$ cat src/rtl/pcileech_header.sv
// Shared definitions for the CFG response path: packer FSM states and default filler word.
package pcileech_header;

  typedef enum logic [1:0] {
    EMPTY = 2'd0,
    HALF  = 2'd1,
    FULL  = 2'd2
  } cfg_pack_state_t;

  localparam logic [31:0] CFG_FILLER_DEFAULT = 32'hFFFF_FFFF;

endpackage

$ cat src/rtl/pcileech_cfg_rsp_pack.sv
// Packs pairs of 32-bit CFG responses into one 64-bit FT601 word {newer, older};
// a lone response is flushed with a filler upper slot after FLUSH_TICKS cycles.
module pcileech_cfg_rsp_pack
  import pcileech_header::*;
#(
  parameter int unsigned FLUSH_TICKS = 64,
  parameter logic [31:0] FILLER      = CFG_FILLER_DEFAULT
) (
  input  logic        clk_sys,
  input  logic        rst_n,
  output logic        rx_rd_en,
  input  logic [31:0] rx_data,
  input  logic        rx_valid,
  output logic [63:0] out_data,
  output logic        out_valid,
  input  logic        out_ready,
  output logic [15:0] rsp_count,
  output logic        ovf
);

  localparam logic [15:0] TMAX = 16'(FLUSH_TICKS - 1);

  cfg_pack_state_t state, state_nxt;
  logic [31:0] lo, lo_nxt;
  logic [15:0] timer, timer_nxt;
  logic [63:0] data_nxt;
  logic        rd_pend;
  logic        run;
  logic        acc;
  logic        ovf_set;

  // run holds reads off until the first edge after reset release
  assign rx_rd_en = run & ~rd_pend &
                    ((state == EMPTY) | ((state == HALF) & (timer < TMAX)));

  always_comb begin
    state_nxt = state;
    lo_nxt    = lo;
    timer_nxt = timer;
    data_nxt  = out_data;
    acc       = 1'b0;
    ovf_set   = 1'b0;
    case (state)
      EMPTY: begin
        if (rx_valid) begin
          lo_nxt    = rx_data;
          timer_nxt = '0;
          acc       = 1'b1;
          state_nxt = HALF;
        end
      end
      HALF: begin
        if (rx_valid) begin
          data_nxt  = {rx_data, lo};
          acc       = 1'b1;
          state_nxt = FULL;
        end else if (timer == TMAX) begin
          // a read still in flight may yet deliver the partner
          if (!rd_pend) begin
            data_nxt  = {FILLER, lo};
            state_nxt = FULL;
          end
        end else begin
          timer_nxt = timer + 16'd1;
        end
      end
      FULL: begin
        if (rx_valid) ovf_set = 1'b1;
        if (out_ready) state_nxt = EMPTY;
      end
      default: state_nxt = EMPTY;
    endcase
  end

  always_ff @(posedge clk_sys or negedge rst_n) begin
    if (!rst_n) begin
      state     <= EMPTY;
      lo        <= '0;
      timer     <= '0;
      rd_pend   <= 1'b0;
      run       <= 1'b0;
      out_data  <= '0;
      out_valid <= 1'b0;
      rsp_count <= '0;
      ovf       <= 1'b0;
    end else begin
      state     <= state_nxt;
      lo        <= lo_nxt;
      timer     <= timer_nxt;
      rd_pend   <= rx_rd_en;
      run       <= 1'b1;
      out_data  <= data_nxt;
      out_valid <= (state_nxt == FULL);
      if (acc) rsp_count <= rsp_count + 16'd1;
      if (ovf_set) ovf <= 1'b1;
    end
  end

endmodule

$ cat config.mk
export PLATFORM = asap7
export DESIGN_NAME = pcileech_cfg_rsp_pack
export DESIGN_NICKNAME = d
export VERILOG_FILES = /design/src/rtl/pcileech_header.sv /design/src/rtl/pcileech_cfg_rsp_pack.sv
export SDC_FILE = /design/constraint.sdc
export NUM_CORES = 1
export LEC_CHECK = 0
export BUFFER_PORTS_ARGS = -buffer_cell BUFx2_ASAP7_75t_R
export CORE_MARGIN = 1
export CORE_UTILIZATION = 35
export CORNER = TC
export CTS_CLUSTER_SIZE = 16
export DETAILED_ROUTE_END_ITERATION = 8
export PLACE_DENSITY = 0.65
export SYNTH_ARGS = -nofsm -noshare
export SYNTH_HDL_FRONTEND = slang
export SYNTH_SLANG_ARGS = --single-unit
$ cat constraint.sdc
# times in ps, capacitances in fF
create_clock -name clk_sys -period 350 [get_ports clk_sys]
set_input_delay 87.5 -clock clk_sys [delete_from_list [all_inputs] [get_ports clk_sys]]
set_output_delay 87.5 -clock clk_sys [all_outputs]
set_load 0.5 [all_outputs]
$ cat asap7_excerpts/config.mk
# From asap7/config.mk (excerpt)
# The design's config.mk overrides what is set with ?=.
export DONT_USE_CELLS          = *x1p*_ASAP7* *xp*_ASAP7*
export DONT_USE_CELLS          += SDF* ICG*
export IO_PLACER_H             ?= M4
export IO_PLACER_V             ?= M5
export MIN_ROUTING_LAYER       ?= M2
export MIN_CLK_ROUTING_LAYER   ?= M4
export MAX_ROUTING_LAYER       ?= M7
$ cat asap7_excerpts/tech.lef
# From asap7/lef/asap7_tech_1x_201209.lef (excerpt)
LAYER M2
  TYPE ROUTING ;
  DIRECTION HORIZONTAL ;
  WIDTH 0.018 ;
  PITCH 0.045 0.036 ;
END M2
LAYER M3
  TYPE ROUTING ;
  DIRECTION VERTICAL ;
  PITCH 0.036 ;
  WIDTH 0.018 ;
END M3
LAYER M4
  TYPE ROUTING ;
  DIRECTION HORIZONTAL ;
  PITCH 0.048 ;
  WIDTH 0.024 ;
END M4
LAYER M5
  TYPE ROUTING ;
  DIRECTION VERTICAL ;
  PITCH 0.048 ;
  WIDTH 0.024 ;
END M5
LAYER M6
  TYPE ROUTING ;
  DIRECTION HORIZONTAL ;
  PITCH 0.064 ;
  WIDTH 0.032 ;
END M6
LAYER M7
  TYPE ROUTING ;
  DIRECTION VERTICAL ;
  PITCH 0.064 ;
  WIDTH 0.032 ;
  TYPE ROUTING ;
  DIRECTION VERTICAL ;
END M7
# From asap7/lef/asap7sc7p5t_28_R_1x_220121a.lef (excerpt)
SITE asap7sc7p5t
  CLASS CORE ;
  SIZE 0.054 BY 0.270 ;
END asap7sc7p5t
$ cat asap7_excerpts/setRC.tcl
# From asap7/setRC.tcl (excerpt)
# Resistance in kohm and capacitance in fF, per um of wire. Final timing uses extracted values instead.
set_layer_rc -layer M2 -resistance 4.62311E-02 -capacitance 1.84542E-01
set_layer_rc -layer M3 -resistance 3.63251E-02 -capacitance 1.53955E-01
set_layer_rc -layer M4 -resistance 2.03083E-02 -capacitance 1.89434E-01
set_layer_rc -layer M5 -resistance 1.93005E-02 -capacitance 1.71593E-01
set_layer_rc -layer M6 -resistance 1.18619E-02 -capacitance 1.76146E-01
set_layer_rc -layer M7 -resistance 1.25311E-02 -capacitance 1.47030E-01
set_wire_rc -signal -resistance 3.23151E-02 -capacitance 1.73323E-01
set_wire_rc -clock -resistance 5.13971E-02 -capacitance 1.44549E-01
$ cat asap7_excerpts/cells.lib
/* Parts of the Liberty data used for synthesis and timing (excerpt, values as in the source).
   Cells: for some kinds of gate, the type with the most total area after synthesis (run 1). Some
   cells of the worst setup path after layout (run 1) are included. Delay tables are given for some
   arcs of that path, cut to the rows and columns near its slews and loads. The other tables are
   samples, cut to their first index points. All files have the units and conditions of the first.
   Other cells, attributes and tables are omitted. */
/* asap7/lib/NLDM/asap7sc7p5t_AO_RVT_TT_nldm_211120.lib.gz */
library (asap7sc7p5t_AO_RVT_TT_nldm_211120) {
  delay_model : table_lookup;
  capacitive_load_unit (1,ff);
  leakage_power_unit : "1pW";
  time_unit : "1ps";
  voltage_unit : "1V";
  nom_temperature : 25;
  nom_voltage : 0.7;
  operating_conditions (PVT_0P7V_25C) {
    process : 1;
    temperature : 25;
    voltage : 0.7;
  }
  lu_table_template (delay_template_7x7_x1) {
    variable_1 : input_net_transition;
    variable_2 : total_output_net_capacitance;
  }
  cell (AO21x1_ASAP7_75t_R) {
    area : 0.08748;
    pin (Y) {
      direction : output;
      function : "(A1 * A2) + (B)";
      max_capacitance : 46.08;
      timing () {
        related_pin : "A1";
        timing_sense : positive_unate;
        timing_type : combinational;
        cell_rise (delay_template_7x7_x1) {
          index_1 ("10, 20");
          index_2 ("0.72, 1.44");
          values ( \
            "17.9467, 21.2481", \
            "20.0007, 23.3056" \
          );
        }
      }
    }
    pin (A1) {
      direction : input;
      capacitance : 0.556025;
      rise_capacitance : 0.556025;
      fall_capacitance : 0.547479;
    }
    pin (A2) {
      direction : input;
      capacitance : 0.57002;
      rise_capacitance : 0.57002;
      fall_capacitance : 0.56961;
    }
    pin (B) {
      direction : input;
      capacitance : 0.570737;
      rise_capacitance : 0.56451;
      fall_capacitance : 0.570737;
    }
  }
}
/* asap7/lib/NLDM/asap7sc7p5t_INVBUF_RVT_TT_nldm_220122.lib.gz */
library (asap7sc7p5t_INVBUF_RVT_TT_nldm_211120) {
  lu_table_template (delay_template_7x7_x1) {
    variable_1 : input_net_transition;
    variable_2 : total_output_net_capacitance;
  }
  cell (BUFx3_ASAP7_75t_R) {
    area : 0.08748;
    pin (Y) {
      direction : output;
      function : "A";
      max_capacitance : 92.16;
      timing () {
        related_pin : "A";
        timing_sense : positive_unate;
        timing_type : combinational;
        cell_rise (delay_template_7x7_x1) {
          index_1 ("20, 40, 80");
          index_2 ("1.44, 2.88");
          values ( \
            "20.3993, 22.7706", \
            "25.6271, 28.069", \
            "32.6833, 35.2581" \
          );
        }
      }
    }
    pin (A) {
      direction : input;
      capacitance : 0.62959;
      rise_capacitance : 0.62959;
      fall_capacitance : 0.629566;
    }
  }
  cell (INVx1_ASAP7_75t_R) {
    area : 0.04374;
    leakage_power () {
      value : 51.1588;
    }
    pin (Y) {
      direction : output;
      function : "!A";
      max_capacitance : 46.08;
    }
    pin (A) {
      direction : input;
      capacitance : 0.619928;
      rise_capacitance : 0.619928;
      fall_capacitance : 0.619647;
    }
  }
}
/* asap7/lib/NLDM/asap7sc7p5t_OA_RVT_TT_nldm_211120.lib.gz */
library (asap7sc7p5t_OA_RVT_TT_nldm_211120) {
  cell (OA21x2_ASAP7_75t_R) {
    area : 0.10206;
    leakage_power () {
      value : 177.822;
    }
    pin (Y) {
      direction : output;
      function : "(A1 * B) + (A2 * B)";
      max_capacitance : 92.16;
    }
    pin (A1) {
      direction : input;
      capacitance : 0.554684;
      rise_capacitance : 0.547145;
      fall_capacitance : 0.554684;
    }
    pin (A2) {
      direction : input;
      capacitance : 0.584891;
      rise_capacitance : 0.583924;
      fall_capacitance : 0.584891;
    }
    pin (B) {
      direction : input;
      capacitance : 0.572654;
      rise_capacitance : 0.572654;
      fall_capacitance : 0.565111;
    }
  }
}
/* asap7/lib/NLDM/asap7sc7p5t_SEQ_RVT_TT_nldm_220123.lib */
library (asap7sc7p5t_SEQ_RVT_TT_nldm_220123) {
  lu_table_template (delay_template_7x7) {
    variable_1 : input_net_transition;
    variable_2 : total_output_net_capacitance;
  }
  power_lut_template (passive_power_template_7x1) {
    variable_1 : input_transition_time;
  }
  cell (DFFASRHQNx1_ASAP7_75t_R) {
    area : 0.37908;
    leakage_power () {
      value : 288.555;
    }
    pin (QN) {
      direction : output;
      function : "IQN";
      max_capacitance : 46.08;
      timing () {
        related_pin : "CLK";
        timing_sense : non_unate;
        timing_type : rising_edge;
        cell_rise (delay_template_7x7) {
          index_1 ("10, 20");
          index_2 ("1.44, 2.88");
          values ( \
            "58.1956, 66.7304", \
            "61.5683, 70.0939" \
          );
        }
      }
    }
    pin (CLK) {
      direction : input;
      capacitance : 0.462899;
      rise_capacitance : 0.462899;
      fall_capacitance : 0.461096;
      internal_power () {
        when : "(!D * !RESETN * !SETN * !QN)";
        rise_power (passive_power_template_7x1) {
          index_1 ("5, 10, 20");
          values ( \
            "0.267014, 0.264108, 0.259228" \
          );
        }
      }
    }
    pin (D) {
      direction : input;
      capacitance : 0.561679;
      rise_capacitance : 0.561679;
      fall_capacitance : 0.558755;
    }
    pin (RESETN) {
      direction : input;
      capacitance : 0.73979;
      rise_capacitance : 0.73979;
      fall_capacitance : 0.737324;
    }
    pin (SETN) {
      direction : input;
      capacitance : 1.07945;
      rise_capacitance : 1.07724;
      fall_capacitance : 1.07945;
    }
    ff (IQN,IQNN) {
      clear : "!SETN";
      clocked_on : "CLK";
      next_state : "!D";
      preset : "!RESETN";
    }
  }
}
/* asap7/lib/NLDM/asap7sc7p5t_SIMPLE_RVT_TT_nldm_211120.lib.gz */
library (asap7sc7p5t_SIMPLE_RVT_TT_nldm_211120) {
  lu_table_template (delay_template_7x7_x1) {
    variable_1 : input_net_transition;
    variable_2 : total_output_net_capacitance;
  }
  cell (AND4x1_ASAP7_75t_R) {
    area : 0.10206;
    pin (Y) {
      direction : output;
      function : "(A * B * C * D)";
      max_capacitance : 46.08;
      timing () {
        related_pin : "A";
        timing_sense : positive_unate;
        timing_type : combinational;
        cell_rise (delay_template_7x7_x1) {
          index_1 ("10, 20, 40");
          index_2 ("0.72, 1.44, 2.88, 5.76");
          values ( \
            "27.5484, 31.7214, 38.6715, 50.9295", \
            "30.1695, 34.3027, 41.2806, 53.5437", \
            "35.3455, 39.5415, 46.5247, 58.8428" \
          );
        }
      }
      timing () {
        related_pin : "D";
        timing_sense : positive_unate;
        timing_type : combinational;
        cell_rise (delay_template_7x7_x1) {
          index_1 ("20, 40");
          index_2 ("1.44, 2.88");
          values ( \
            "36.2086, 43.1849", \
            "38.8643, 45.865" \
          );
        }
      }
    }
    pin (A) {
      direction : input;
      capacitance : 0.59462;
      rise_capacitance : 0.593463;
      fall_capacitance : 0.59462;
    }
    pin (B) {
      direction : input;
      capacitance : 0.552521;
      rise_capacitance : 0.552521;
      fall_capacitance : 0.541169;
    }
    pin (C) {
      direction : input;
      capacitance : 0.549304;
      rise_capacitance : 0.549304;
      fall_capacitance : 0.53609;
    }
    pin (D) {
      direction : input;
      capacitance : 0.567779;
      rise_capacitance : 0.567779;
      fall_capacitance : 0.554802;
    }
  }
  cell (AND4x2_ASAP7_75t_R) {
    area : 0.11664;
    pin (Y) {
      direction : output;
      function : "(A * B * C * D)";
      max_capacitance : 92.16;
      timing () {
        related_pin : "C";
        timing_sense : positive_unate;
        timing_type : combinational;
        cell_rise (delay_template_7x7_x1) {
          index_1 ("20, 40");
          index_2 ("1.44, 2.88");
          values ( \
            "38.2882, 43.0265", \
            "41.8059, 46.535" \
          );
        }
      }
    }
    pin (A) {
      direction : input;
      capacitance : 0.594102;
      rise_capacitance : 0.593134;
      fall_capacitance : 0.594102;
    }
    pin (B) {
      direction : input;
      capacitance : 0.551155;
      rise_capacitance : 0.551155;
      fall_capacitance : 0.540222;
    }
    pin (C) {
      direction : input;
      capacitance : 0.548683;
      rise_capacitance : 0.548683;
      fall_capacitance : 0.536434;
    }
    pin (D) {
      direction : input;
      capacitance : 0.565816;
      rise_capacitance : 0.565816;
      fall_capacitance : 0.553128;
    }
  }
  cell (NOR2x1_ASAP7_75t_R) {
    area : 0.08748;
    leakage_power () {
      value : 82.0628;
    }
    pin (Y) {
      direction : output;
      function : "(!A * !B)";
      max_capacitance : 46.08;
    }
    pin (A) {
      direction : input;
      capacitance : 1.00136;
      rise_capacitance : 0.963743;
      fall_capacitance : 1.00136;
    }
    pin (B) {
      direction : input;
      capacitance : 1.01718;
      rise_capacitance : 1.01718;
      fall_capacitance : 1.01471;
    }
  }
  cell (OR3x1_ASAP7_75t_R) {
    area : 0.08748;
    leakage_power () {
      value : 98.7865;
    }
    pin (Y) {
      direction : output;
      function : "(A) + (B) + (C)";
      max_capacitance : 46.08;
    }
    pin (A) {
      direction : input;
      capacitance : 0.591509;
      rise_capacitance : 0.591509;
      fall_capacitance : 0.589412;
    }
    pin (B) {
      direction : input;
      capacitance : 0.553062;
      rise_capacitance : 0.541743;
      fall_capacitance : 0.553062;
    }
    pin (C) {
      direction : input;
      capacitance : 0.553348;
      rise_capacitance : 0.540973;
      fall_capacitance : 0.553348;
    }
  }
}
---- Cells and area after synthesis (run 1), for the excerpt's cell types ----
instances and area
  cell type                      number  area of all instances (sq um)
  DFFASRHQNx1                    133     50.418
  OA21x2                         66      6.736
  INVx1                          93      4.068
  OR3x1                          46      4.024
  NOR2x1                         38      3.324
  AO21x1                         37      3.237
  BUFx3                          5       0.437
  AND4x1                         4       0.408
  types not in the excerpt (25)  147     15.178
  total                          569     87.830

---- Cell delays on the worst setup path of the routed design (run 1) ----
Extracted parasitics: loads include the wires, and delays are computed at the effective capacitance, not at the whole load.
launch
  path type ............................... register to output
  clock arrival at the launching flip-flop .. 83.7 ps
arcs
  cell type    timing arc  edge in and out  input wire delay (ps)  slew at the input (ps)  load capacitance (fF)  cell delay (ps)  output arrival (ps)
  DFFASRHQNx1  CLK -> QN   rise -> rise     0.0                    17.3                    1.48                   60.9             144.6
  AND4x1       D -> Y      rise -> rise     0.2                    26.6                    1.96                   39.5             184.2
  AND4x2       C -> Y      rise -> rise     0.3                    26.0                    1.42                   39.2             223.8
  AO21x1       A1 -> Y     rise -> rise     0.1                    17.2                    0.86                   20.0             243.9
  AND4x1       A -> Y      rise -> rise     0.1                    12.1                    1.56                   32.8             276.7
  BUFx3        A -> Y      rise -> rise     0.2                    23.1                    0.83                   20.2             297.1
end of the path
  arrival ................................. 297.2 ps
  data required time ...................... 262.5 ps
  slack ................................... -34.7 ps

==> results of run 1 <==
==> path summary, 6_finish.rpt <==
check	startpoint	end
worst max-delay path	timer[8]	rx_rd_en
worst min-delay path	rx_data[4]	lo[4]
worst max register to register	timer[0]	out_data[4]
worst min register to register	timer[5]	timer[5]
max in group asynchronous	rst_n	lo[6]
min in group asynchronous	rst_n	out_data[58]
==> flip-flops by register name, summed over array words and instances (netlist names) <==
signal / count
out_valid: 1
rd_pend: 1
run: 1
state: 1
ovf: 1
out_data: 64
rsp_count: 16
lo: 32
timer: 16
==> cells by family after synthesis <==
logic type                after synthesis
and+or+nand+nor                       171
xor gates and xnor gates               17
other                                   1
buffers and inverters                 123
AOI/OAI and AO/OA                     124
DFF                                   133
==> worst max-delay path: cells and delay by family (launching register included) <==
family,cells,cell delay [ps]
AND/OR/NAND/NOR,3,111
flip-flops,1,61
AO/OA/AOI/OAI,1,20
buffers and inverters,1,20
==> placed cells by master, fill, tap and decap left out, types with 4 or more instances in the layout <==
cell type                synthesis  final
OR4x1_ASAP7_75t_R                8      7
BUFx3_ASAP7_75t_R                5     24
TIEHIx1_ASAP7_75t_R              1    134
OA21x2_ASAP7_75t_R              66     66
AND2x2_ASAP7_75t_R              10     10
BUFx2_ASAP7_75t_R               23    117
OR2x2_ASAP7_75t_R               12     12
OR3x1_ASAP7_75t_R               46     46
AO21x1_ASAP7_75t_R              37     37
NAND2x1_ASAP7_75t_R             35     35
INVx1_ASAP7_75t_R               93     93
INVx4_ASAP7_75t_R                0      4
NOR2x1_ASAP7_75t_R              38     38
XNOR2x2_ASAP7_75t_R             14     14
AND3x1_ASAP7_75t_R               9      9
BUFx6f_ASAP7_75t_R               1      5
OAI21x1_ASAP7_75t_R              9      9
DFFASRHQNx1_ASAP7_75t_R        133    133
BUFx10_ASAP7_75t_R               0     18
==> through the flow <==
step | worst slack [ps] | std cells | total power [mW] | utilization | TNS [ps]
after floorplan | 30.0 | 702 | 1.35 | - | 0
after global placement | 36.2 | 932 | 1.57 | 0.430 | 0
after detailed placement | 19.3 | 932 | 1.58 | 0.430 | 0
after CTS | -35.8 | 969 | 2.02 | 0.455 | -35.8
after global routing | -44.9 | 969 | 2.08 | 0.455 | -44.9
final | -34.7 | 969 | 2.00 | 0.455 | -34.7
==> area by class of cell <==
cell class / count / area, µm²
fillers: 1227 / 135
flip-flops and latches: 133 / 50.4
multi-input cells: 312 / 31.0
repair buffers: 148 / 11.8
tie cells: 134 / 5.86
inverters: 94 / 4.13
clock buffers: 18 / 3.44
well taps: 116 / 3.38
clock inverters: 14 / 2.29
==> routing by layer <==
layer / wire length (µm) / vias up / part of all wire
M7: 0 / - / 0
M6: 0 / 0 / 0
M5: 56 / 0 / 0.032
M4: 184 / 76 / 0.11
M3: 815 / 348 / 0.47
M2: 689 / 3297 / 0.39
M1: - / 2234 / -
==> report_power, final <==
| part | switching, mW | internal (mW) |
|---|---|---|
| sequential | 0.0944 | 0.692 |
| combinational | 0.354 | 0.424 |
| clock | 0.213 | 0.227 |
==> timing repair <==
item,in CTS,in global routing
setup endpoints to repair,1,1
setup buffers,5,0
pin swaps,6,0
cloned,0,0
gates resized for setup,3,0
endpoints found under the hold margin,0,0
==> run summary, run 1 <==
placed cell areas: 106 µm²
worst hold margin: 20.9 ps
adder-cell share of the synthesized area: 0
fin crit period: 385 ps
biggest area contributors in the synthesized netlist: DFFASRHQNx1_ASAP7_75t_R (57%), OA21x2_ASAP7_75t_R (7.7%), INVx1_ASAP7_75t_R (4.6%)
violated checks: setup timing
Critical Path AT: 297 ps
post-synthesis sequential area ratio: 0.574
Max Cap Violations: 0
category of the worst setup path launch point: register
Hold/Removal Path Class: primary input to register
area grow syn2layout: 27.9%
I/O Buffers: 118
GPL Wtd Cong: 0.541
Peak Freq: 2600 MHz
aggregate global routing overflow: 0
via count normalized by instance count: 6.15
GR M3 Demand/Resource: 0.131
Max Root-Sink Buffers: 2
layer with the highest usage after global routing: M2
count of boundary I/O pins: 119
largest family of logic cells by synthesized area: simple AND/OR/NAND/NOR gates
wire per inst: 1.80 µm
DRC violation total after the first TritonRoute iteration: 121
CTS Sinks: 133
post-synth top area cell: DFFASRHQNx1_ASAP7_75t_R
Core Region: 247 µm²
number of global-route vias before repair: 5585
post-synthesis async set-or-reset flop share: 1.00
transition time of the tightest slew-check pin: 191 ps
first-pass GRT wire length: 2820 µm
Critical Path, Cell by Cell: AND4x1, AND4x2, AO21x1, AND4x1, BUFx3
simple-gate portion of the synthesized area: 0.176
post-synthesis share of cell area spent on xor and xnor gates: 0.0314
die span in y: 17.8 µm
number of instances on the worst hold path: 2
worst setup skew after layout: 6.39 ps
remaining antenna violation count: 0
final setup violating endpoints: 1
area fraction in compound gates after synthesis: 0.145
power density cells: 17800 nW/µm²
level count of the clock H-tree: 4
final worst-path cycle share: 1.10
max-slew violation count: 0
Req. time, crit path: 263 ps
slack of the critical path: -34.7 ps
worst IR drop on VDD: 5.09 mV
summed instance area of the synthesized netlist: 87.8 µm²
setup repair after global routing missed its margin: true
number of unique standard cell types used by synthesis: 33
total global routing track utilization: 0.0686
hold-fix buffers at CTS: 0
Register-to-Register Path Depth: 6
GR M4 Demand/Resource: 0.0302
largest net degree at the start of global routing: 66
total half-perimeter wirelength after legalization and detailed placement: 1200 µm
flip-flop and latch count after synthesis: 133
Max-Slew Margin vs Limit: 0.402
share of the synthesized area in the top cell type: 0.574
clock insertion delay at the later pin of the skew report: 87 ps
post-route standard cell area excluding fillers: 112 µm²
number of nets in the layout: 876
final hold violation count: 0
max incr delay on CP: 61 ps
iteration count of the initial detailed-routing pass: 5
critical path peak fanout: 3
initial core utilization: 0.356
critical path class: register to output port
DIE WIDTH: 17.8 µm
number of remaining DRC errors: 0
cell type with the highest occurrence count on the critical path: AND4x1_ASAP7_75t_R
CTS clk-pin slew, worst paths: 17 ps
number of placement rows: 58
Post-Syn Instances: 569
Antenna Cells: 0
Synth Flop Type: DFFASRHQNx1_ASAP7_75t_R
clock root buffer master: BUFx4_ASAP7_75t_R
Critical Path End Type: output port
Reg2Reg Setup Slack: 2 ps
total detailed-routing wirelength: 1750 µm
M2 demand-to-capacity share in global routing: 0.157
number of buffers added by the clock tree synthesis step: 17
clock tree from TritonCTS: done
slowest stage cell, crit path: DFFASRHQNx1_ASAP7_75t_R
Commonest cells post-synth: DFFASRHQNx1_ASAP7_75t_R (133), INVx1_ASAP7_75t_R (93), OA21x2_ASAP7_75t_R (66)
total of warnings raised by yosys: 1
total number of vias: 5955
run status: complete, but fails checks
Leak: 77.6 nW
Avg Cell Area, Syn: 0.154 µm²
share of final-layout standard cells stronger than drive strength 1: 0.341
Total Die Area: 318 µm²
count leader, synth: DFFASRHQNx1_ASAP7_75t_R
Power figures use the tool's default switching activity.
==> run 2, diff against run 1 <==
--- a/config.mk
+++ b/config.mk
@@ -11,7 +11,7 @@
 export CORNER = TC
 export CTS_CLUSTER_SIZE = 16
 export DETAILED_ROUTE_END_ITERATION = 8
-export PLACE_DENSITY = 0.65
+export PLACE_DENSITY = 0.66
 export SYNTH_ARGS = -nofsm -noshare
 export SYNTH_HDL_FRONTEND = slang
 export SYNTH_SLANG_ARGS = --single-unit
==> run summary, run 2 (same netlist as run 1, synthesis figures left out) <==
power density cells: 18000 nW/µm²
share of final-layout standard cells stronger than drive strength 1: 0.346
Peak Freq: 2590 MHz
Cell Int Power: 1.37 mW
DRC violation total after the first TritonRoute iteration: 198
area grow syn2layout: 28.2%
Core Region: 247 µm²
setup repair after global routing missed its margin: true
final hold violation count: 0
clock tree from TritonCTS: done
remaining antenna violation count: 0
total global routing track utilization: 0.0674
total half-perimeter wirelength after legalization and detailed placement: 1250 µm
clock root buffer master: BUFx4_ASAP7_75t_R
via count normalized by instance count: 6.20
commonest cells after routing, fill and taps aside: TIEHIx1_ASAP7_75t_R (134), DFFASRHQNx1_ASAP7_75t_R (133), BUFx2_ASAP7_75t_R (116)
total number of vias: 6044
overall power of the completed layout: 2.02 mW
Critical Path, Cell by Cell: AND4x1, AND4x2, AO21x1, AND4x1, BUFx3
number of remaining DRC errors: 0
first-pass GRT wire length: 2780 µm
Max Cap Violations: 0
worst IR drop on VDD: 5.51 mV
aggregate global routing overflow: 0
number of buffers added by the clock tree synthesis step: 17
transition time of the tightest slew-check pin: 138 ps
Total Die Area: 318 µm²
final setup violating endpoints: 1
fin crit period: 387 ps
sequential power share: 0.389
cell type with the highest occurrence count on the critical path: AND4x1_ASAP7_75t_R
family with the most delay on the worst path: simple AND/OR/NAND/NOR gates
beginning of the worst register-to-register path: timer[1]
max reg flops: 64
Regs by FF count: out_data: 64 flops, lo: 32 flops
sw power: 0.652 mW
worst setup skew after layout: 5.58 ps
Most flops, register: out_data
slowest stage cell, crit path: DFFASRHQNx1_ASAP7_75t_R
initial core utilization: 0.356
count of boundary I/O pins: 119
slack of the critical path: -36.6 ps
I/O Buffers: 118
hold-fix buffers at CTS: 0
power share of the clock group: 0.223
largest net degree at the start of global routing: 44
number of global-route vias before repair: 5298
iteration count of the initial detailed-routing pass: 3
capture point of the worst reg-to-reg path: timer[12]
final worst-path cycle share: 1.10
Max-Slew Margin vs Limit: 0.567
critical path peak fanout: 3
run status: complete, but fails checks
clock insertion delay at the later pin of the skew report: 83 ps
violated checks: setup timing
DIE WIDTH: 17.8 µm
CTS clk-pin slew, worst paths: 16 ps
Critical Path End Type: output port
worst hold margin: 18.7 ps
fillers: 1272
combinational group share of total power: 0.388
worst path bufs/invs: 1
switching part of the total power: 0.322
max-slew violation count: 0
number of nets in the layout: 883
GPL Wtd Cong: 0.541
Critical Path AT: 299 ps
Antenna Cells: 0
category of the worst setup path launch point: register
level count of the clock H-tree: 4
Max Root-Sink Buffers: 2
Register-to-Register Path Depth: 6
Hold/Removal Path Class: primary input to asynchronous set/reset pin
Leak: 78.8 nW
total detailed-routing wirelength: 1750 µm
wire per inst: 1.79 µm
die span in y: 17.8 µm
commonest non-fill, non-tap cell in the layout: TIEHIx1_ASAP7_75t_R
max incr delay on CP: 61 ps
number of placement rows: 58
critical path class: register to output port
CTS Sinks: 133
Req. time, crit path: 263 ps
Reg2Reg Setup Slack: 27 ps
run 2: changes by cell type in the layout (fill, tap and decap cells not counted), sizes merged:
cell	change
BUF	+9
INV	-1
CKINVDC	-2
run 2: cell type report:
class | count | area (µm²) | share of cell area
Clock buffer | 20 | 3.95 | 0.0351
Sequential cell | 133 | 50.4 | 0.448
Timing Repair Buffer | 155 | 12.3 | 0.109
Multi-Input combinational cell | 312 | 31.0 | 0.276
Tap cell | 116 | 3.38 | 0.0301
Inverter | 94 | 4.13 | 0.0367
Tie cell | 134 | 5.86 | 0.0521
Clock inverter | 11 | 1.52 | 0.0135
run 2: timing repair:
action,CTS,global route
gates resized for setup,3,0
pin swaps,5,1
setup buffers,6,1
setup endpoints to repair,1,1
run 2: through the flow:
stage	area (µm²)	worst slack, ps	TNS [ps]	util	cells
after floorplan	93.6	30.0	0	-	702
after global placement	106	28.9	0	0.431	937
after detailed placement	106	26.2	0	0.431	937
after CTS	112	-37.6	-37.6	0.455	974
after global routing	113	-47.2	-47.2	0.456	975
final	113	-36.6	-36.6	0.456	975
run 2: power by group through the flow:
stage / clock, mW / sequential (mW) / combinational, mW
after floorplan: 0 / 0.789 / 0.563
after global placement: 0 / 0.797 / 0.786
after detailed placement: 0 / 0.798 / 0.790
after CTS: 0.458 / 0.789 / 0.794
after global routing: 0.473 / 0.798 / 0.834
final: 0.451 / 0.787 / 0.785
run 2: worst max-delay path by stage:
stage               startpoint   endpoint  slack, ps  cells after the start
floorplan             timer[0]  timer[12]         30                      6
CTS                  timer[10]   rx_rd_en        -38                      5
detailed placement    timer[3]  timer[12]         26                      5
global placement      timer[3]  timer[12]         29                      5
finish               timer[12]   rx_rd_en        -37                      5
global route         timer[10]   rx_rd_en        -47                      5
run 2: layer usage:
layer / vias up / track usage / wire (µm)
M7: - / 0 / 0
M2: 3369 / 0.172 / 732
M5: 0 / 0.0206 / 60
M1: 2246 / - / -
M6: 0 / 0 / 0
M3: 351 / 0.122 / 801
M4: 78 / 0.0195 / 155
